Note: the PDK is modified. The flow below ran on IHP SG13G2 with a modified .lib file, in which the cells' delays, pin capacitances and power were randomly rescaled. The results are therefore not those of the original IHP SG13G2. The other PDK files (.lef, .gds, wire RC) are unchanged.

<file path="src/rtl/ram_arbiter_if.sv">
// Bus bundle between the RAM arbiter, its two requesters (CPU execute
// state, UART byte-DMA) and the single-port 128x8 data RAM.
interface ram_arbiter_if #(
  parameter int ADDR_W = 7,
  parameter int DATA_W = 8
);
  // CPU side: owns the RAM whenever cpu_req is high
  logic              cpu_req;
  logic              cpu_we;
  logic [ADDR_W-1:0] cpu_addr;
  logic [DATA_W-1:0] cpu_wdata;
  logic [DATA_W-1:0] cpu_rdata;

  // DMA side: req/gnt/done handshake
  logic              dma_req;
  logic              dma_we;
  logic [ADDR_W-1:0] dma_addr;
  logic [DATA_W-1:0] dma_wdata;
  logic              dma_gnt;
  logic              dma_done;
  logic [DATA_W-1:0] dma_rdata;
  logic              dma_starve;

  // RAM pins
  logic [ADDR_W-1:0] ram_addr;
  logic [DATA_W-1:0] ram_data;
  logic              ram_en;
  logic [DATA_W-1:0] ram_q;

  // Arbiter view
  modport slave (
    input  cpu_req, cpu_we, cpu_addr, cpu_wdata,
    output cpu_rdata,
    input  dma_req, dma_we, dma_addr, dma_wdata,
    output dma_gnt, dma_done, dma_rdata, dma_starve,
    output ram_addr, ram_data, ram_en,
    input  ram_q
  );

  // Requester / RAM-model view
  modport master (
    output cpu_req, cpu_we, cpu_addr, cpu_wdata,
    input  cpu_rdata,
    output dma_req, dma_we, dma_addr, dma_wdata,
    input  dma_gnt, dma_done, dma_rdata, dma_starve,
    input  ram_addr, ram_data, ram_en,
    output ram_q
  );
endinterface

</file>
<file path="src/rtl/ram_arbiter.sv">
// Shares the single-port data RAM between the CPU (absolute priority,
// zero added latency) and the UART byte-DMA engine. A DMA access is
// latched at grant and replayed in the first cycle the CPU leaves the
// RAM free; a saturating wait counter flags DMA starvation.
module ram_arbiter #(
  parameter int ADDR_W   = 7,
  parameter int DATA_W   = 8,
  parameter int MAX_WAIT = 12
) (
  input logic          clk,
  input logic          rst,
  ram_arbiter_if.slave bus
);

  localparam int              CNT_W    = $clog2(MAX_WAIT + 1);
  localparam logic [CNT_W-1:0] WAIT_MAX = CNT_W'(MAX_WAIT);

  typedef enum logic [1:0] {
    IDLE   = 2'd0,
    ACCESS = 2'd1,
    DONE   = 2'd2
  } state_e;

  state_e            state_q, state_d;
  logic [ADDR_W-1:0] addr_q,  addr_d;
  logic [DATA_W-1:0] wdata_q, wdata_d;
  logic              we_q,    we_d;
  logic [DATA_W-1:0] rdata_q, rdata_d;
  logic [CNT_W-1:0]  wait_q,  wait_d;
  logic              starve_q, starve_d;
  logic              gnt, done;
  logic              dma_drive;

  // Saturating increment of the wait counter.
  function automatic logic [CNT_W-1:0] wait_inc(input logic [CNT_W-1:0] w);
    return (w == WAIT_MAX) ? w : w + CNT_W'(1);
  endfunction

  // Next-state and handshake decode.
  always_comb begin
    state_d  = state_q;
    addr_d   = addr_q;
    wdata_d  = wdata_q;
    we_d     = we_q;
    rdata_d  = rdata_q;
    wait_d   = wait_q;
    starve_d = starve_q;
    gnt      = 1'b0;
    done     = 1'b0;
    unique case (state_q)
      IDLE: begin
        if (bus.dma_req) begin
          wait_d = wait_inc(wait_q);
          if (!bus.cpu_req) begin
            gnt     = 1'b1;
            addr_d  = bus.dma_addr;
            wdata_d = bus.dma_wdata;
            we_d    = bus.dma_we;
            state_d = ACCESS;
          end
        end
      end
      ACCESS: begin
        if (bus.cpu_req) begin
          // CPU keeps the RAM; the latched access waits.
          wait_d = wait_inc(wait_q);
        end else begin
          if (!we_q) rdata_d = bus.ram_q;
          wait_d  = '0;
          state_d = DONE;
        end
      end
      DONE: begin
        done    = 1'b1;
        state_d = IDLE;
      end
      default: state_d = IDLE;
    endcase
    if (wait_d == WAIT_MAX) starve_d = 1'b1;
  end

  // State and datapath registers; reset aborts any in-flight access.
  always_ff @(posedge clk) begin
    if (rst) begin
      state_q  <= IDLE;
      addr_q   <= '0;
      wdata_q  <= '0;
      we_q     <= 1'b0;
      rdata_q  <= '0;
      wait_q   <= '0;
      starve_q <= 1'b0;
    end else begin
      state_q  <= state_d;
      addr_q   <= addr_d;
      wdata_q  <= wdata_d;
      we_q     <= we_d;
      rdata_q  <= rdata_d;
      wait_q   <= wait_d;
      starve_q <= starve_d;
    end
  end

  // DMA owns the RAM pins only in ACCESS, outside reset, with the CPU idle;
  // gating on rst keeps a reset-in-ACCESS from committing the write.
  assign dma_drive = (state_q == ACCESS) && !bus.cpu_req && !rst;

  // RAM mux: CPU first, then the replayed DMA access, else parked at zero.
  always_comb begin
    bus.ram_addr = '0;
    bus.ram_data = '0;
    bus.ram_en   = 1'b0;
    if (bus.cpu_req) begin
      bus.ram_addr = bus.cpu_addr;
      bus.ram_data = bus.cpu_wdata;
      bus.ram_en   = bus.cpu_we;
    end else if (dma_drive) begin
      bus.ram_addr = addr_q;
      bus.ram_data = wdata_q;
      bus.ram_en   = we_q;
    end
  end

  assign bus.cpu_rdata  = bus.ram_q;
  assign bus.dma_gnt    = gnt  & ~rst;
  assign bus.dma_done   = done & ~rst;
  assign bus.dma_rdata  = rdata_q;
  assign bus.dma_starve = starve_q;

  // Grant and done come from different states, so they can never overlap.
  a_gnt_done_excl: assert property (@(posedge clk) disable iff (rst)
    !(bus.dma_gnt && bus.dma_done));

  // Starvation flag is sticky until reset.
  a_starve_sticky: assert property (@(posedge clk) disable iff (rst)
    bus.dma_starve |=> bus.dma_starve);

endmodule

</file>
<file path="src/flat_wrapper.sv">
// flat-port wrapper written by rule: the top's interface ports become plain ports
module ram_arbiter_flat 
#(
  parameter int ADDR_W   = 7,
  parameter int DATA_W   = 8,
  parameter int MAX_WAIT = 12
)
  (clk, rst, bus_cpu_req, bus_cpu_we, bus_cpu_addr, bus_cpu_wdata, bus_cpu_rdata, bus_dma_req, bus_dma_we, bus_dma_addr, bus_dma_wdata, bus_dma_gnt, bus_dma_done, bus_dma_rdata, bus_dma_starve, bus_ram_addr, bus_ram_data, bus_ram_en, bus_ram_q);
  ram_arbiter_if #(.ADDR_W(ADDR_W), .DATA_W(DATA_W)) bus_i ();
  input logic clk;
  input logic rst;
  input wire logic [$bits(bus_i.cpu_req)-1:0] bus_cpu_req;
  input wire logic [$bits(bus_i.cpu_we)-1:0] bus_cpu_we;
  input wire logic [$bits(bus_i.cpu_addr)-1:0] bus_cpu_addr;
  input wire logic [$bits(bus_i.cpu_wdata)-1:0] bus_cpu_wdata;
  output wire logic [$bits(bus_i.cpu_rdata)-1:0] bus_cpu_rdata;
  input wire logic [$bits(bus_i.dma_req)-1:0] bus_dma_req;
  input wire logic [$bits(bus_i.dma_we)-1:0] bus_dma_we;
  input wire logic [$bits(bus_i.dma_addr)-1:0] bus_dma_addr;
  input wire logic [$bits(bus_i.dma_wdata)-1:0] bus_dma_wdata;
  output wire logic [$bits(bus_i.dma_gnt)-1:0] bus_dma_gnt;
  output wire logic [$bits(bus_i.dma_done)-1:0] bus_dma_done;
  output wire logic [$bits(bus_i.dma_rdata)-1:0] bus_dma_rdata;
  output wire logic [$bits(bus_i.dma_starve)-1:0] bus_dma_starve;
  output wire logic [$bits(bus_i.ram_addr)-1:0] bus_ram_addr;
  output wire logic [$bits(bus_i.ram_data)-1:0] bus_ram_data;
  output wire logic [$bits(bus_i.ram_en)-1:0] bus_ram_en;
  input wire logic [$bits(bus_i.ram_q)-1:0] bus_ram_q;
  assign bus_i.cpu_req = bus_cpu_req;
  assign bus_i.cpu_we = bus_cpu_we;
  assign bus_i.cpu_addr = bus_cpu_addr;
  assign bus_i.cpu_wdata = bus_cpu_wdata;
  assign bus_cpu_rdata = bus_i.cpu_rdata;
  assign bus_i.dma_req = bus_dma_req;
  assign bus_i.dma_we = bus_dma_we;
  assign bus_i.dma_addr = bus_dma_addr;
  assign bus_i.dma_wdata = bus_dma_wdata;
  assign bus_dma_gnt = bus_i.dma_gnt;
  assign bus_dma_done = bus_i.dma_done;
  assign bus_dma_rdata = bus_i.dma_rdata;
  assign bus_dma_starve = bus_i.dma_starve;
  assign bus_ram_addr = bus_i.ram_addr;
  assign bus_ram_data = bus_i.ram_data;
  assign bus_ram_en = bus_i.ram_en;
  assign bus_i.ram_q = bus_ram_q;
  ram_arbiter #(.ADDR_W(ADDR_W), .DATA_W(DATA_W), .MAX_WAIT(MAX_WAIT)) u_core (.clk(clk), .rst(rst), .bus(bus_i));
endmodule
</file>
<file path="config.mk">
export PLATFORM = ihp-sg13g2
export DESIGN_NAME = ram_arbiter_flat
export DESIGN_NICKNAME = d
export VERILOG_FILES = /design/src/rtl/ram_arbiter_if.sv /design/src/rtl/ram_arbiter.sv /design/src/flat_wrapper.sv
export SDC_FILE = /design/constraint.sdc
export NUM_CORES = 1
export LEC_CHECK = 0
export ABC_AREA = 1
export BUFFER_PORTS_ARGS = -buffer_cell sg13g2_buf_2
export CORE_ASPECT_RATIO = 0.6
export CORE_MARGIN = 25
export CORE_UTILIZATION = 40
export CTS_CLUSTER_DIAMETER = 40
export CTS_CLUSTER_SIZE = 5
export DETAILED_ROUTE_END_ITERATION = 8
export HOLD_SLACK_MARGIN = 0.06
export LIB_FILES = /design/modified/sg13g2_stdcell_typ_1p20V_25C.lib
export PLACE_DENSITY_LB_ADDON = 0.3
export SLEW_MARGIN = 40
export SYNTH_ARGS = -nofsm -noshare
export SYNTH_HDL_FRONTEND = slang
export SYNTH_SLANG_ARGS = --single-unit
</file>
<file path="constraint.sdc">
create_clock -name clk -period 1 [get_ports clk]
set_input_delay 0.15 -clock clk [delete_from_list [all_inputs] [get_ports clk]]
set_output_delay 0.15 -clock clk [all_outputs]
set_load 0.01 [all_outputs]
</file>
<file path="ihp-sg13g2_excerpts/config.mk">
# Some lines of ihp-sg13g2/config.mk
# The design's config.mk overrides what is set with ?=.
export DONT_USE_CELLS += \
sg13g2_lgcp_1 \
sg13g2_sighold \
sg13g2_slgcp_1 \
sg13g2_dfrbp_2
export IO_PLACER_V ?= Metal2
export IO_PLACER_H ?= Metal3
export MIN_ROUTING_LAYER    ?= Metal2
export MAX_ROUTING_LAYER    ?= Metal5
</file>
<file path="ihp-sg13g2_excerpts/tech.lef">
# Some lines of ihp-sg13g2/lef/sg13g2_tech.lef
LAYER Metal2
  TYPE ROUTING ;
  DIRECTION VERTICAL ;
  PITCH 0.48 ;
  WIDTH 0.20 ;
END Metal2
LAYER Metal3
  TYPE ROUTING ;
  DIRECTION HORIZONTAL ;
  PITCH 0.42 ;
  WIDTH 0.20 ;
END Metal3
LAYER Metal4
  TYPE ROUTING ;
  DIRECTION VERTICAL ;
  PITCH 0.48 ;
  WIDTH 0.20 ;
END Metal4
LAYER Metal5
  TYPE ROUTING ;
  DIRECTION HORIZONTAL ;
  PITCH 0.42 ;
  WIDTH 0.20 ;
END Metal5
# Some lines of ihp-sg13g2/lef/sg13g2_stdcell.lef
SITE CoreSite
  CLASS CORE ;
  SIZE 0.48 BY 3.78 ;
END CoreSite
</file>
<file path="ihp-sg13g2_excerpts/setRC.tcl">
# Some lines of ihp-sg13g2/setRC.tcl
# Resistance in kohm and capacitance in pF, per um of wire. Final timing uses extracted values instead.
set_layer_rc -layer Metal2 -resistance 2.53519E-03 -capacitance 1.69121E-04
set_layer_rc -layer Metal3 -resistance 1.54329E-03 -capacitance 1.82832E-04
set_layer_rc -layer Metal4 -resistance 6.31424E-04 -capacitance 1.66454E-04
set_layer_rc -layer Metal5 -resistance 6.84051E-04 -capacitance 8.57431E-05
set_wire_rc -signal -resistance 2.07259E-03 -capacitance 1.73072E-04
set_wire_rc -clock -resistance 2.48603E-03 -capacitance 1.44812E-04
</file>
<file path="ihp-sg13g2_excerpts/modified/cells.lib">
/* modified .lib (not the original values) */
/* An excerpt, not the whole library; the values are the modified ones that the flow read. Cells:
   for some kinds of gate, the type with the most total area after synthesis of run 1. Some cells of
   the worst setup path after synthesis of run 1 are included. Delay tables are given for some arcs
   of that path, cut to the rows and columns near its slews and loads. Further tables are examples,
   with their first few index points only. Other cells, attributes and tables are omitted. */
/* /design/modified/sg13g2_stdcell_typ_1p20V_25C.lib (modified) */
library (sg13g2_stdcell_typ_1p20V_25C) {
  delay_model : table_lookup;
  capacitive_load_unit (1,pf);
  leakage_power_unit : "1pW";
  time_unit : "1ns";
  voltage_unit : "1V";
  nom_voltage : 1.2;
  power_lut_template (POWER_7x7ds1) {
    variable_1 : input_transition_time;
    variable_2 : total_output_net_capacitance;
  }
  lu_table_template (TIMING_DELAY_7x7ds1) {
    variable_1 : input_net_transition;
    variable_2 : total_output_net_capacitance;
  }
  power_lut_template (passive_POWER_7x1ds1) {
    variable_1 : input_transition_time;
  }
  cell (sg13g2_a21oi_1) {
    area : 9.072;
    cell_leakage_power : 152.254;
    pin (Y) {
      direction : "output";
      function : "!((A1*A2)+B1)";
      timing () {
        related_pin : "A1";
        timing_sense : negative_unate;
        timing_type : combinational;
        cell_rise (TIMING_DELAY_7x7ds1) {
          index_1 ("0.0186, 0.0966, 0.174");
          index_2 ("0.001, 0.0234");
          values ( \
            "0.045972, 0.175129", \
            "0.0711948, 0.206939", \
            "0.0850019, 0.233683" \
          );
        }
      }
    }
    pin (A1) {
      direction : "input";
      capacitance : 0.00277281;
    }
    pin (A2) {
      direction : "input";
      capacitance : 0.00280553;
    }
    pin (B1) {
      direction : "input";
      capacitance : 0.00264803;
    }
  }
  cell (sg13g2_buf_1) {
    area : 7.2576;
    cell_leakage_power : 157.753;
    pin (X) {
      direction : "output";
      function : "A";
    }
    pin (A) {
      direction : "input";
      capacitance : 0.00282924;
    }
  }
  cell (sg13g2_buf_4) {
    area : 14.5152;
    pin (X) {
      direction : "output";
      function : "A";
      timing () {
        related_pin : "A";
        timing_sense : positive_unate;
        timing_type : combinational;
        cell_fall (TIMING_DELAY_7x7ds1) {
          index_1 ("0.0186, 0.0966, 0.174");
          index_2 ("0.001, 0.0936");
          values ( \
            "0.0718113, 0.145643", \
            "0.114822, 0.189813", \
            "0.143204, 0.220594" \
          );
        }
      }
    }
    pin (A) {
      direction : "input";
      capacitance : 0.00462769;
    }
  }
  cell (sg13g2_dfrbpq_1) {
    area : 48.9888;
    cell_leakage_power : 592.199;
    pin (Q) {
      direction : "output";
      function : "IQ";
      timing () {
        related_pin : "CLK";
        timing_sense : non_unate;
        timing_type : rising_edge;
        cell_rise (TIMING_DELAY_7x7ds1) {
          index_1 ("0.0186, 0.0966, 0.174");
          index_2 ("0.001, 0.0234");
          values ( \
            "0.12036, 0.170598", \
            "0.14929, 0.199971", \
            "0.169055, 0.219643" \
          );
        }
      }
    }
    pin (CLK) {
      direction : "input";
      capacitance : 0.00279738;
      internal_power () {
        rise_power (passive_POWER_7x1ds1) {
          index_1 ("0.0186, 0.0966, 0.174");
          values ( \
            "0.00729089, 0.00703593, 0.00705335" \
          );
        }
      }
    }
    pin (D) {
      direction : "input";
      capacitance : 0.00143382;
    }
    pin (RESET_B) {
      direction : "input";
      capacitance : 0.00513753;
    }
    ff (IQ,IQN) {
      clear : "RESET_B'";
      clocked_on : "CLK";
      next_state : "D";
    }
  }
  cell (sg13g2_inv_1) {
    area : 5.4432;
    cell_leakage_power : 89.4645;
    pin (Y) {
      direction : "output";
      function : "!(A)";
      timing () {
        related_pin : "A";
        timing_sense : negative_unate;
        timing_type : combinational;
        cell_rise (TIMING_DELAY_7x7ds1) {
          index_1 ("0.0186, 0.0966, 0.174");
          index_2 ("0.001, 0.0234");
          values ( \
            "0.0137783, 0.0568809", \
            "0.0266884, 0.0853439", \
            "0.0331377, 0.10789" \
          );
        }
      }
    }
    pin (A) {
      direction : "input";
      capacitance : 0.00321154;
    }
  }
  cell (sg13g2_nand2_1) {
    area : 7.2576;
    cell_leakage_power : 110.494;
    pin (Y) {
      direction : "output";
      function : "!(A*B)";
      internal_power () {
        related_pin : "B";
        rise_power (POWER_7x7ds1) {
          index_1 ("0.0186, 0.0966, 0.174");
          index_2 ("0.001, 0.0234, 0.039");
          values ( \
            "0.00222505, 0.00239335, 0.00236519", \
            "0.00205104, 0.00223807, 0.002244", \
            "0.00218375, 0.00216773, 0.00221006" \
          );
        }
      }
    }
    pin (A) {
      direction : "input";
      capacitance : 0.00245304;
    }
    pin (B) {
      direction : "input";
      capacitance : 0.0025314;
    }
  }
  cell (sg13g2_nand2_2) {
    area : 10.8864;
    pin (Y) {
      direction : "output";
      function : "!(A*B)";
      timing () {
        related_pin : "A";
        timing_sense : negative_unate;
        timing_type : combinational;
        cell_fall (TIMING_DELAY_7x7ds1) {
          index_1 ("0.0186, 0.0966, 0.174");
          index_2 ("0.001, 0.0468");
          values ( \
            "0.0208192, 0.0963652", \
            "0.0364982, 0.127414", \
            "0.0453446, 0.154382" \
          );
        }
      }
      timing () {
        related_pin : "B";
        timing_sense : negative_unate;
        timing_type : combinational;
        cell_fall (TIMING_DELAY_7x7ds1) {
          index_1 ("0.0186, 0.0966");
          index_2 ("0.001, 0.0468, 0.078");
          values ( \
            "0.0251548, 0.0998887, 0.149758", \
            "0.0430166, 0.127615, 0.178021" \
          );
        }
      }
    }
    pin (A) {
      direction : "input";
      capacitance : 0.00475288;
    }
    pin (B) {
      direction : "input";
      capacitance : 0.00485616;
    }
  }
  cell (sg13g2_nor2_1) {
    area : 7.2576;
    cell_leakage_power : 117.751;
    pin (Y) {
      direction : "output";
      function : "!(A+B)";
    }
    pin (A) {
      direction : "input";
      capacitance : 0.00270621;
    }
    pin (B) {
      direction : "input";
      capacitance : 0.00259796;
    }
  }
  cell (sg13g2_nor2_2) {
    area : 10.8864;
    pin (Y) {
      direction : "output";
      function : "!(A+B)";
      timing () {
        related_pin : "B";
        timing_sense : negative_unate;
        timing_type : combinational;
        cell_rise (TIMING_DELAY_7x7ds1) {
          index_1 ("0.0186, 0.0966, 0.174");
          index_2 ("0.001, 0.0234");
          values ( \
            "0.0223638, 0.0715084", \
            "0.0371411, 0.0959342", \
            "0.0447451, 0.116361" \
          );
        }
      }
    }
    pin (A) {
      direction : "input";
      capacitance : 0.00516495;
    }
    pin (B) {
      direction : "input";
      capacitance : 0.00498784;
    }
  }
  cell (sg13g2_o21ai_1) {
    area : 9.072;
    cell_leakage_power : 153.234;
    pin (Y) {
      direction : "output";
      function : "!((A1+A2)*B1)";
      timing () {
        related_pin : "A2";
        timing_sense : negative_unate;
        timing_type : combinational;
        cell_rise (TIMING_DELAY_7x7ds1) {
          index_1 ("0.0186, 0.0966");
          index_2 ("0.001, 0.0234, 0.039");
          values ( \
            "0.0456174, 0.168764, 0.252514", \
            "0.06856, 0.196554, 0.280578" \
          );
        }
      }
      internal_power () {
        related_pin : "B1";
        rise_power (POWER_7x7ds1) {
          index_1 ("0.0186, 0.0966, 0.174");
          index_2 ("0.001, 0.0234");
          values ( \
            "0.0019678, 0.00256453", \
            "0.00178959, 0.00229028", \
            "0.00196188, 0.0021222" \
          );
        }
      }
    }
    pin (A1) {
      direction : "input";
      capacitance : 0.00279839;
    }
    pin (A2) {
      direction : "input";
      capacitance : 0.0027727;
    }
    pin (B1) {
      direction : "input";
      capacitance : 0.00266399;
    }
  }
  cell (sg13g2_tiehi) {
    area : 7.2576;
    cell_leakage_power : 54.0015;
    pin (L_HI) {
      direction : "output";
      function : "1";
    }
  }
}
</file>
(results with the modified .lib)
* Word-level counts from Yosys, hierarchy flattened
Index checks and enable logic that the tools add are counted.
** Cells by class
- $add $sub $neg :: 1
- Equality and inequality tests :: 7
- Multiplexer cells :: 18
- Bitwise operators :: 5
- Reductions and logical operators :: 8
** Operator list (number)
- $mux W8 :: 2
- $mux W7 :: 2
- $mux W4 :: 3
- $reduce_and A3 Y1 :: 3
- $eq A4 B4 Y1 const B :: 2
- $pmux W4 S2 :: 1
- $mux W1 :: 6
- $mux W2 :: 3
- $ne A2 B2 Y1 const B :: 3
- $add A4 B1 Y4 const B :: 1
- $pmux W2 S2 :: 1
- $not A1 Y1 :: 3
- $and A1 B1 Y1 :: 2
- $eq A2 B1 Y1 const B :: 1
- $eq A2 B2 Y1 const B :: 1
- $logic_and A1 B1 Y1 :: 2
- $logic_not A1 Y1 :: 2
- $logic_not A2 Y1 :: 1
** Storage, ports and cells
- Register bits :: 31
- Word-level logic and storage cells :: 46

* Depth between registers and ports, before layout
Gate-level depths: netlist of run 1.
- Word-level depth :: 5
- Gate-level depth with buffers :: 9
- Depth with buffers taken out :: 9

* Worst setup path after synthesis of run 1
Ideal clock, no wire load.
- Path type :: register to output
- Start point :: register u_core.state_q[0]
- End point :: output bus_ram_addr[4]
- Arrival :: 542 ps
- Data required time :: 850 ps
- Path slack :: 308 ps
- Cell stages (with the launch flop) :: 6
- Buffers on the path :: 1
- Path through :: dfrbpq_1 nand2_2 nor2_2 nand2_2 buf_4 o21ai_1
** Between the ends
- Word-level cells in the longest chain between the ends :: 5
** RTL lines
- from (decl) :: line ram_arbiter.sv:24 : state_e state_q, state_d;
- from (signal assigned) :: line ram_arbiter.sv:93 : state_q <= state_d;
- $eq A2 B1 Y1 :: line ram_arbiter.sv:105 : assign dma_drive = (state_q == ACCESS) && !bus.cpu_req && !rst;
- $logic_and A1 B1 Y1 (2 in a row) :: line ram_arbiter.sv:105
- $mux W7 :: line ram_arbiter.sv:116 : end else if (dma_drive) begin
- $mux W7 :: line ram_arbiter.sv:112 : if (bus.cpu_req) begin
- to (decl) :: line flat_wrapper.sv:25 : output wire logic [$bits(bus_i.ram_addr)-1:0] bus_ram_addr;
No other way between the ends.

* Worst setup path in the final report of run 1
- Start point :: register u_core.state_q[1]
- End point :: output bus_ram_addr[5]
Same word-level chain as after synthesis.

* Use of the excerpt's cells after synthesis of run 1
** Cells by type
- dfrbpq_1 :: number 31, area of all instances 1518.7 µm²
- o21ai_1 :: number 44, area of all instances 399.2 µm²
- nand2_1 :: number 33, area of all instances 239.5 µm²
- a21oi_1 :: number 26, area of all instances 235.9 µm²
- inv_1 :: number 33, area of all instances 179.6 µm²
- buf_1 :: number 11, area of all instances 79.8 µm²
- buf_4 :: number 4, area of all instances 58.1 µm²
- nor2_1 :: number 7, area of all instances 50.8 µm²
- nand2_2 :: number 4, area of all instances 43.5 µm²
- nor2_2 :: number 1, area of all instances 10.9 µm²
- tiehi :: number 1, area of all instances 7.3 µm²
- other types (7) :: number 13, area of all instances 139.7 µm²
- total :: number 208, area of all instances 2962.9 µm²

* Slew, load and delay along the worst setup path after synthesis of run 1
Ideal clock, no wire load.
** Start of the path
- Path type :: register to output
- Clock arrival at the launching flip-flop :: 0.0000 ns
** Arcs
- dfrbpq_1 :: pins CLK -> Q, edge in and out rise -> rise, input slew 0.0000 ns, fanout 6, load capacitance 0.0212 pF, cell delay 0.1586 ns
- nand2_2 :: pins B -> Y, edge in and out rise -> fall, input slew 0.0729 ns, fanout 2, load capacitance 0.0074 pF, cell delay 0.0490 ns
- nor2_2 :: pins B -> Y, edge in and out fall -> rise, input slew 0.0297 ns, fanout 3, load capacitance 0.0123 pF, cell delay 0.0501 ns
- nand2_2 :: pins A -> Y, edge in and out rise -> fall, input slew 0.0503 ns, fanout 8, load capacitance 0.0228 pF, cell delay 0.0660 ns
- buf_4 :: pins A -> X, edge in and out fall -> fall, input slew 0.0616 ns, fanout 10, load capacitance 0.0267 pF, cell delay 0.1162 ns
- o21ai_1 :: pins A2 -> Y, edge in and out fall -> rise, input slew 0.0418 ns, fanout 1, load capacitance 0.0100 pF, cell delay 0.1025 ns
** At the end point
- Arrival :: 0.5424 ns
- Data required time :: 0.8500 ns
- Path slack :: 0.3076 ns

(results with the modified .lib)
==> flow_summary.yaml, run 1 <==
power_and_ir_drop:
  finalPower_w: 0.00212
  p_seq_share_pct: 55.4
  comb_power_share_pct: 16.8
  ir_drop_mv: 2.90
  power_density_nw_per_um2: 470
  p_leak_nw: 203
  p_sw_w: 0.000497
  swShare_pct: 23.4
  intPower_w: 0.00162
  clkPwrFrac_pct: 27.8
timing:
  max_freq_mhz: 896
  fin_crit_sh_pct: 112
  finalClockSkew_ns: 0.00278
  slew_viol_final: 0
  final_hold_viol_count: 0
  grt_setup_unrepaired: "true"
  drv_fanout: 0
  setup_violations: 17
  period_needed_ns: 1.12
  slew-limit-headroom_pct: 94.1
  fin_ws_ns: -0.116
  tightestPinTransition_ns: 0.147
  hold_slack_ns: 0.0781
cells_and_area:
  syn2layout_area_growth_pct: 52.3
  final_nets: 405
  diodes: 0
  fin_util_pct: 63.6
  layout-drive-gt1-share_pct: 29.7
  stdcell_count: 360
critical_path:
  end_kind: "output port"
  worstSetupPathType: "flop to output port"
  critPathRequiredTime_ns: 0.85
  worstReg2RegStart: "u_core.state_q[0]"
  crit_arrival_ns: 0.97
  critPathLaunchType: "flop"
  crit_start: "u_core.state_q[1]"
  critPathMaxFanout: 7
detailed_routing:
  vias_per_cell: 4.66
  via_count: 1679
  first_iter_violations: 84
  first_pass_iters: 4
  route.detailed.wl_per_inst_um: 21.8
  totalWireLength_um: 7850
  drc: 0
  route.antenna.remaining_nets: 0
yosys:
  ys_seq_area_share_pct: 51.3
  syn_area_per_cell_sq_um: 14.2
  synth.distinct_cells: 18
  synthTopCellsByArea: "dfrbpq_1 (51%), o21ai_1 (13%), nand2_1 (8.1%)"
  synth_cells: 208
  synth_area_leader_cell: "dfrbpq_1"
  synthDominantCellAreaShare_pct: 51.3
  ys_ff_latch: 31
  synth_area_sq_um: 2960
  yosysWarningCount: 1
min_path:
  hp-start: "bus_ram_q[1]"
  hp-class: "primary input to flop"
placement:
  numPortBuffers: 78
  gp_congestion: 0.522
  dp.cells: 318
  dp_hpwl_um: 6120
clock_network:
  clockBufferDepth: 2
  path_clk_slew_ns: 0.04
  clkLatencyLatePin_ns: 0.27
  root_buffer: "buf_4"
  h-tree-depth: 3
  cts_tree: "built"
  clock-sinks: 31
  cts_buffers: 9
floorplan:
  tapCellCount: 0
  coreArea_sq_um: 7090
  die_h_um: 117
  dieArea_sq_um: 18800
  placementRows: 17
  die_x_um: 161
  io-pin-count: 79
  start_util_pct: 41.8
global_route:
  grt-ovfl-total: 0
  grt_pass1_wl_um: 11800
  grt_pass1_vias: 1781
  metal4_usage_pct: 0
  grt_use_total_pct: 5.66
  grt.busiest_layer: "Metal2"
  grt_util_metal3_pct: 9.10
  grtUsagemetal2_pct: 14.1
  grt_max_degree: 9
  antenna_found_initial: 0
run:
  cap_violations: 0
outcome:
  status: "finished with violations"
  violations: "negative setup slack"
==> metrics by stage <==
| stage | TNS, ns | cell area [sq um] | setup slack, ns |
|---|---|---|---|
| floorplan | 0 | 3180 | 0.308 |
| CTS | -2.00 | 4470 | -0.140 |
| finish | -1.37 | 4510 | -0.116 |
| detailed placement | 0 | 3870 | 0.0849 |
| global placement | 0 | 3870 | 0.128 |
| global route | -2.76 | 4510 | -0.200 |
==> final timing paths <==
check | to | slack [ns] | depth (start not counted)
worst max-delay path | bus_ram_addr[5] | -0.12 | 7
worst min-delay path | u_core.bus.dma_rdata[1] | 0.08 | 3
worst max register to register | u_core.addr_q[1] | 0.09 | 7
worst min register to register | u_core.bus.dma_starve | 0.22 | 2
==> registers in the layout (all words and copies together) (netlist names) <==
signal                 flops
u_core.addr_q              7
u_core.bus.dma_rdata       8
u_core.bus.dma_starve      1
u_core.state_q             2
u_core.wait_q              4
u_core.wdata_q             8
u_core.we_q                1
==> layout make-up <==
cell class	count	area [sq um]
clock buffer	10	138
fill	375	2580
inverter	35	198
multi-input combinational	125	1080
sequential	31	1520
tie	31	225
timing repair buffer	128	1350
==> power groups by stage <==
stage / sequential, W / clock, W / combinational (W)
global placement: 0.00119 / 0 / 0.000282
detailed placement: 0.00119 / 0 / 0.000287
floorplan: 0.00119 / 0 / 0.000152
global route: 0.00118 / 0.000668 / 0.000399
CTS: 0.00118 / 0.000613 / 0.000344
finish: 0.00118 / 0.000590 / 0.000356
==> synthesized netlist by cell type (all sizes together) <==
cell type	instances
a21oi	26
buf	16
dfrbpq	31
inv	35
nand2	37
nand3	2
nor2	8
nor2b	5
nor3	3
o21ai	44
tiehi	1
==> logic make-up after synthesis <==
logic type	Yosys count	share of synthesized area, %
AOI/OAI and AO/OA	70	21.4
and+or+nand+nor	55	14.9
buffers and inverters	51	12.1
DFF	31	51.3
other	1	0.245
==> timing repair <==
action                                  CTS  global route
resized for setup                         8             8
setup buffers                            10             4
hold buffers                             21             0
hold endpoints to repair                 21             0
endpoints found under the setup margin   16            26
pin swaps                                 2             5
==> worst max-delay path, stage by stage (launching register included) <==
cell and delay, ns:
dfrbpq_2 0.16, inv_4 0.02, nand2_2 0.03, nor2_2 0.05, nand2_2 0.11, buf_8 0.13
o21ai_1 0.08, buf_2 0.12
==> cells in the final DEF, fill, tap and decap left out, drive strengths merged <==
master,Yosys,layout
nand2,37,37
buf,16,117
inv,35,35
nor2,8,8
tiehi,1,31
a21oi,26,26
nor3,3,3
dlygate4sd3,0,21
nor2b,5,5
dfrbpq,31,31
nand3,2,2
o21ai,44,44
==> metal layers <==
metal	vias to the layer above	wire (um)
Metal1	955	-
Metal2	706	4440
Metal3	18	3340
Metal4	0	68
Metal5	-	0
Power figures use the tool's default switching activity.
==> run 2, diff against run 1 <==
--- a/config.mk
+++ b/config.mk
@@ -6,13 +6,12 @@
 export NUM_CORES = 1
 export LEC_CHECK = 0
 export ABC_AREA = 1
-export BUFFER_PORTS_ARGS = -buffer_cell sg13g2_buf_2
 export CORE_ASPECT_RATIO = 0.6
-export CORE_MARGIN = 25
 export CORE_UTILIZATION = 40
 export CTS_CLUSTER_DIAMETER = 40
 export CTS_CLUSTER_SIZE = 5
 export DETAILED_ROUTE_END_ITERATION = 8
+export DONT_BUFFER_PORTS = 1
 export HOLD_SLACK_MARGIN = 0.06
 export LIB_FILES = /design/modified/sg13g2_stdcell_typ_1p20V_25C.lib
 export PLACE_DENSITY_LB_ADDON = 0.3
(results with the modified .lib)
==> run 2 against run 1 <==
The run still ends with negative setup slack unresolved; first-iteration DRC count is 21% higher; via count is 13% lower; worst hold slack better by 0.014 ns; worst setup slack better by 0.067 ns; flip-flop and latch count stayed put; largest cell class unchanged; highest routed layer unchanged.
==> flow_summary.yaml, run 2 (synthesized netlist as in run 1, its figures left out) <==
outcome:
  status: "finished with violations"
  violations: "negative setup slack"
timing:
  fin_ws_ns: -0.0482
  setup_violations: 15
  period_needed_ns: 1.05
  final_hold_viol_count: 0
  drv_fanout: 0
  finalClockSkew_ns: 0.00329
  fin_crit_sh_pct: 105
  max_freq_mhz: 954
  tightestPinTransition_ns: 0.161
  slew_viol_final: 0
  slew-limit-headroom_pct: 93.6
  grt_setup_unrepaired: "true"
min_path:
  hp-start: "bus_cpu_req"
  hp-class: "primary input to flop"
  whs_endpoint: "u_core.state_q[1]"
  worstHoldPathCells: 4
critical_path:
  crit_path_top_delay_cell: "dfrbpq_2"
  critPathLaunchType: "flop"
  reg2reg_depth: 4
  crit_arrival_ns: 0.90
  r2r_setup_slack_ns: 0.02
  crit_start: "u_core.state_q[1]"
  critPathRequiredTime_ns: 0.85
  critPathMaxFanout: 8
  worstReg2RegStart: "u_core.state_q[0]"
  worstSetupPathType: "flop to output port"
  cp_cell_sequence: "inv_4 -> nand2_2 -> nor2_2 -> nand2_2 -> buf_8 -> o21ai_1"
  crit_buf_inv: 2
  crit_path_frequent_cell: "nand2_2"
  end_kind: "output port"
  regToRegEndpoint: "u_core.state_q[0]"
  crit_family: "simple AND/OR/NAND/NOR gates"
  critPathMaxStageDelay_ns: 0.16
floorplan:
  die_h_um: 102
  io-pin-count: 79
  die_x_um: 146
  coreArea_sq_um: 7090
  start_util_pct: 41.8
  placementRows: 17
  tapCellCount: 0
  dieArea_sq_um: 14900
placement:
  gp_congestion: 0.524
  numPortBuffers: 0
  dp_slack_ns: 0.173
  dp.cells: 236
  dp_hpwl_um: 4740
clock_network:
  cts_tree: "built"
  clkLatencyLatePin_ns: 0.27
  h-tree-depth: 3
  root_buffer: "buf_4"
  path_clk_slew_ns: 0.04
  cts_buffers: 9
  clockBufferDepth: 2
  clock-sinks: 31
power_and_ir_drop:
  ir_drop_mv: 6.04
  p_leak_nw: 227
  power_density_nw_per_um2: 526
global_route:
  grt_pass1_wl_um: 10100
  grt_pass1_vias: 1529
  grt_max_degree: 20
  grt-ovfl-total: 0
  grt_use_total_pct: 6.27
  antenna_found_initial: 0
cells_and_area:
  layout-drive-gt1-share_pct: 8.83
  diodes: 0
  final_nets: 328
  mostFrequentLayoutCell: "o21ai_1"
  stdcell_count: 283
  syn2layout_area_growth_pct: 30.1
  mostFrequentLayoutCells: "o21ai_1 (44), inv_1 (33), nand2_1 (33)"
  num-fill-cells: 403
run:
  cap_violations: 0
detailed_routing:
  via_count: 1453
  drc: 0
  route.antenna.remaining_nets: 0
  first_iter_violations: 102
  vias_per_cell: 5.13
  first_pass_iters: 4
  totalWireLength_um: 6450
  route.detailed.wl_per_inst_um: 22.8
run 2: cell count changes in the layout (fill, tap and decap cells not counted), sizes merged:
| cell | change |
|---|---|
| buf | -84 |
| dlygate4sd3 | +6 |
| dlygate4sd2 | +1 |
run 2: power breakdown:
| group | switching, W | internal, W |
|---|---|---|
| Sequential | 0.0000200 | 0.00116 |
| Combinational | 0.000135 | 0.000118 |
| Clock | 0.000303 | 0.000291 |
run 2: per-stage QoR:
| step | hold slack [ns] | power [W] | setup TNS (ns) | utilization [%] | area (sq um) |
|---|---|---|---|---|---|
| finish | 0.0917 | 0.00203 | -0.352 | 54.3 | 3850 |
| global route | 0.0737 | 0.00214 | -1.66 | 54.3 | 3850 |
| CTS | 0.0733 | 0.00205 | -0.270 | 53.7 | 3810 |
| detailed placement | 0.193 | 0.00137 | 0 | 44.0 | 3120 |
| global placement | 0.192 | 0.00136 | 0 | 44.0 | 3120 |
| floorplan | 0.189 | 0.00134 | 0 | - | 3180 |
run 2: tightest hold or removal path, cell delays in order:
cell and delay, ns:
nor2_2 0.02, nand2_2 0.05, buf_8 0.10, inv_1 0.02
run 2: layer usage:
layer	GRT usage [%]	share of wire, %	wire, um
Metal3	10.4	47	3040
Metal4	0.0310	0.71	46
Metal5	0	0	0
Metal2	15.2	52	3360
run 2: worst max-delay path by stage:
stage | end | slack (ns) | cells after the start
finish | bus_ram_addr[1] | -0.05 | 6
global route | bus_ram_data[4] | -0.13 | 6
CTS | bus_ram_addr[1] | -0.03 | 6
detailed placement | bus_ram_addr[1] | 0.17 | 5
global placement | bus_ram_addr[1] | 0.19 | 5
floorplan | bus_ram_addr[4] | 0.31 | 5
run 2: what timing repair did:
action	4_1_cts	5_1_grt
setup buffers	7	3
endpoints found under the hold margin	30	0
pin swaps	3	5
resized for setup	10	5
hold buffers	28	0
endpoints found under the setup margin	15	24
gates cloned	0	0
run 2: cell type report:
| cell class | instances | area [sq um] | area share, % |
|---|---|---|---|
| flip-flops and latches | 31 | 1520 | 39.5 |
| multi-input cells | 125 | 1080 | 28.1 |
| repair buffers | 51 | 689 | 17.9 |
| tie cells | 31 | 225 | 5.84 |
| inverters | 35 | 198 | 5.13 |
| clock buffers | 10 | 138 | 3.58 |
==> run 3, diff against run 2 <==
--- a/config.mk
+++ b/config.mk
@@ -14,7 +14,7 @@
 export DONT_BUFFER_PORTS = 1
 export HOLD_SLACK_MARGIN = 0.06
 export LIB_FILES = /design/modified/sg13g2_stdcell_typ_1p20V_25C.lib
-export PLACE_DENSITY_LB_ADDON = 0.3
+export PLACE_DENSITY = 0.54
 export SLEW_MARGIN = 40
 export SYNTH_ARGS = -nofsm -noshare
 export SYNTH_HDL_FRONTEND = slang
(results with the modified .lib)
==> run 3 against run 2 <==
The flow still finishes with violations (negative setup slack); critical path depth did not move; die area did not move; clock skew rose by 0.00085 ns; clock power rose by 1%; utilization rose by 1.5 points.
==> flow_summary.yaml, run 3 (synthesized netlist as in run 1, its figures left out) <==
clock_network:
  clock-sinks: 31
  cts_buffers: 9
  path_clk_slew_ns: 0.05
  root_buffer: "buf_4"
  cts_tree: "built"
  h-tree-depth: 3
  clkLatencyLatePin_ns: 0.28
  clockBufferDepth: 2
power_and_ir_drop:
  swShare_pct: 22.9
  finalPower_w: 0.00204
  comb_power_share_pct: 12.8
  power_density_nw_per_um2: 516
  p_leak_nw: 225
  p_seq_share_pct: 57.7
  p_sw_w: 0.000469
  clkPwrFrac_pct: 29.5
  intPower_w: 0.00157
  ir_drop_mv: 10.6
timing:
  final_hold_viol_count: 0
  period_needed_ns: 1.02
  grt_setup_unrepaired: "true"
  tightestPinTransition_ns: 0.180
  fin_crit_sh_pct: 102
  setup_violations: 16
  slew_viol_final: 0
  max_freq_mhz: 978
  fin_ws_ns: -0.0226
  drv_fanout: 0
  slew-limit-headroom_pct: 92.8
  finalClockSkew_ns: 0.00414
global_route:
  grt_use_total_pct: 6.73
  antenna_found_initial: 0
  grt_max_degree: 20
  grt_pass1_vias: 1524
  grt_pass1_wl_um: 10700
  grt-ovfl-total: 0
floorplan:
  placementRows: 17
  start_util_pct: 41.8
  io-pin-count: 79
  dieArea_sq_um: 14900
  die_x_um: 146
  die_h_um: 102
  tapCellCount: 0
  coreArea_sq_um: 7090
cells_and_area:
  final_nets: 337
  stdcell_count: 292
  num-fill-cells: 390
  mostFrequentLayoutCell: "o21ai_1"
  diodes: 0
  syn2layout_area_growth_pct: 33.6
  mostFrequentLayoutCells: "o21ai_1 (44), inv_1 (33), nand2_1 (33)"
  fin_util_pct: 55.8
  design_area_sq_um: 3960
  layout-drive-gt1-share_pct: 11.3
detailed_routing:
  totalWireLength_um: 6950
  via_count: 1513
  first_pass_iters: 4
  first_iter_violations: 97
  route.detailed.wl_per_inst_um: 23.8
  drc: 0
  route.antenna.remaining_nets: 0
  vias_per_cell: 5.18
critical_path:
  crit_path_top_delay_cell: "dfrbpq_2"
  cp_cell_sequence: "inv_4 -> nand2_2 -> nor2_2 -> nand2_2 -> buf_8 -> o21ai_1"
  worstSetupPathType: "flop to output port"
  critPathMaxStageDelay_ns: 0.16
  crit_path_frequent_cell: "nand2_2"
  critPathLaunchType: "flop"
  crit_arrival_ns: 0.87
  critPathMaxFanout: 8
  end_kind: "output port"
  critPathRequiredTime_ns: 0.85
run:
  cap_violations: 0
outcome:
  status: "finished with violations"
  violations: "negative setup slack"
placement:
  numPortBuffers: 0
  dp.cells: 235
  place_area_sq_um: 3120
  dp_slack_ns: 0.153
  dp_hpwl_um: 4880
  gp_congestion: 0.549
min_path:
  hp-class: "primary input to flop"
## run 3: changes by cell type in the layout (fill, tap and decap cells not counted), sizes merged
cell / previous run / this run
dlygate4sd3: 27 / 30
buf: 33 / 40
dlygate4sd2: 1 / 0
## run 3: metal layers
metal | part of all wire (%) | routed length [um] | GRT usage (%) | up-vias
Metal1 | - | - | - | 819
Metal3 | 44 | 3070 | 10.6 | 30
Metal5 | 0 | 0 | 0 | -
Metal2 | 54 | 3750 | 17.1 | 664
Metal4 | 1.8 | 126 | 0 | 0
## run 3: metrics by stage
step,setup TNS (ns),hold WS (ns)
floorplan,0,0.189
global placement,0,0.193
detailed placement,0,0.193
CTS,-0.463,0.0687
global route,-1.48,0.0458
finish,-0.169,0.0646
## run 3: path summary, 6_finish.rpt
kind | to | cells past startpoint | slack [ns] | startpoint
setup / recovery | bus_ram_data[5] | 6 | -0.02 | u_core.state_q[1]
setup reg to reg | u_core.bus.dma_starve | 14 | -0.01 | u_core.state_q[1]
hold / removal | u_core.state_q[0] | 4 | 0.06 | bus_dma_req
hold reg to reg | u_core.wdata_q[0] | 2 | 0.23 | u_core.wdata_q[0]
## run 3: cell type report
cell class	instances	area (sq um)	area share, %
Tie cell	31	225	5.68
Timing Repair Buffer	60	780	19.7
Clock buffer	10	138	3.48
Inverter	35	198	5.00
Sequential cell	31	1520	38.5
Multi-Input combinational cell	125	1100	27.7
## run 3: critical path, delay by kind of cell, from the launching register on
| kind | cells | cell delay [ns] |
|---|---|---|
| AO/OA/AOI/OAI | 1 | 0.13 |
| buffers and inverters | 2 | 0.14 |
| flip-flops | 1 | 0.16 |
| AND/OR/NAND/NOR | 3 | 0.18 |
## run 3: power groups by stage
stage               clock [W]  sequential [W]  combinational (W)
floorplan                   0         0.00119           0.000152
global placement            0         0.00119           0.000167
detailed placement          0         0.00120           0.000172
CTS                  0.000622         0.00118           0.000247
global route         0.000682         0.00118           0.000297
finish               0.000602         0.00118           0.000261
## run 3: repair_timing
item | in CTS | in global routing
hold endpoints to repair | 30 | 1
pin swaps | 3 | 8
endpoints found under the setup margin | 14 | 29
hold buffers | 29 | 1
gates resized for setup | 8 | 9
setup buffers | 14 | 8
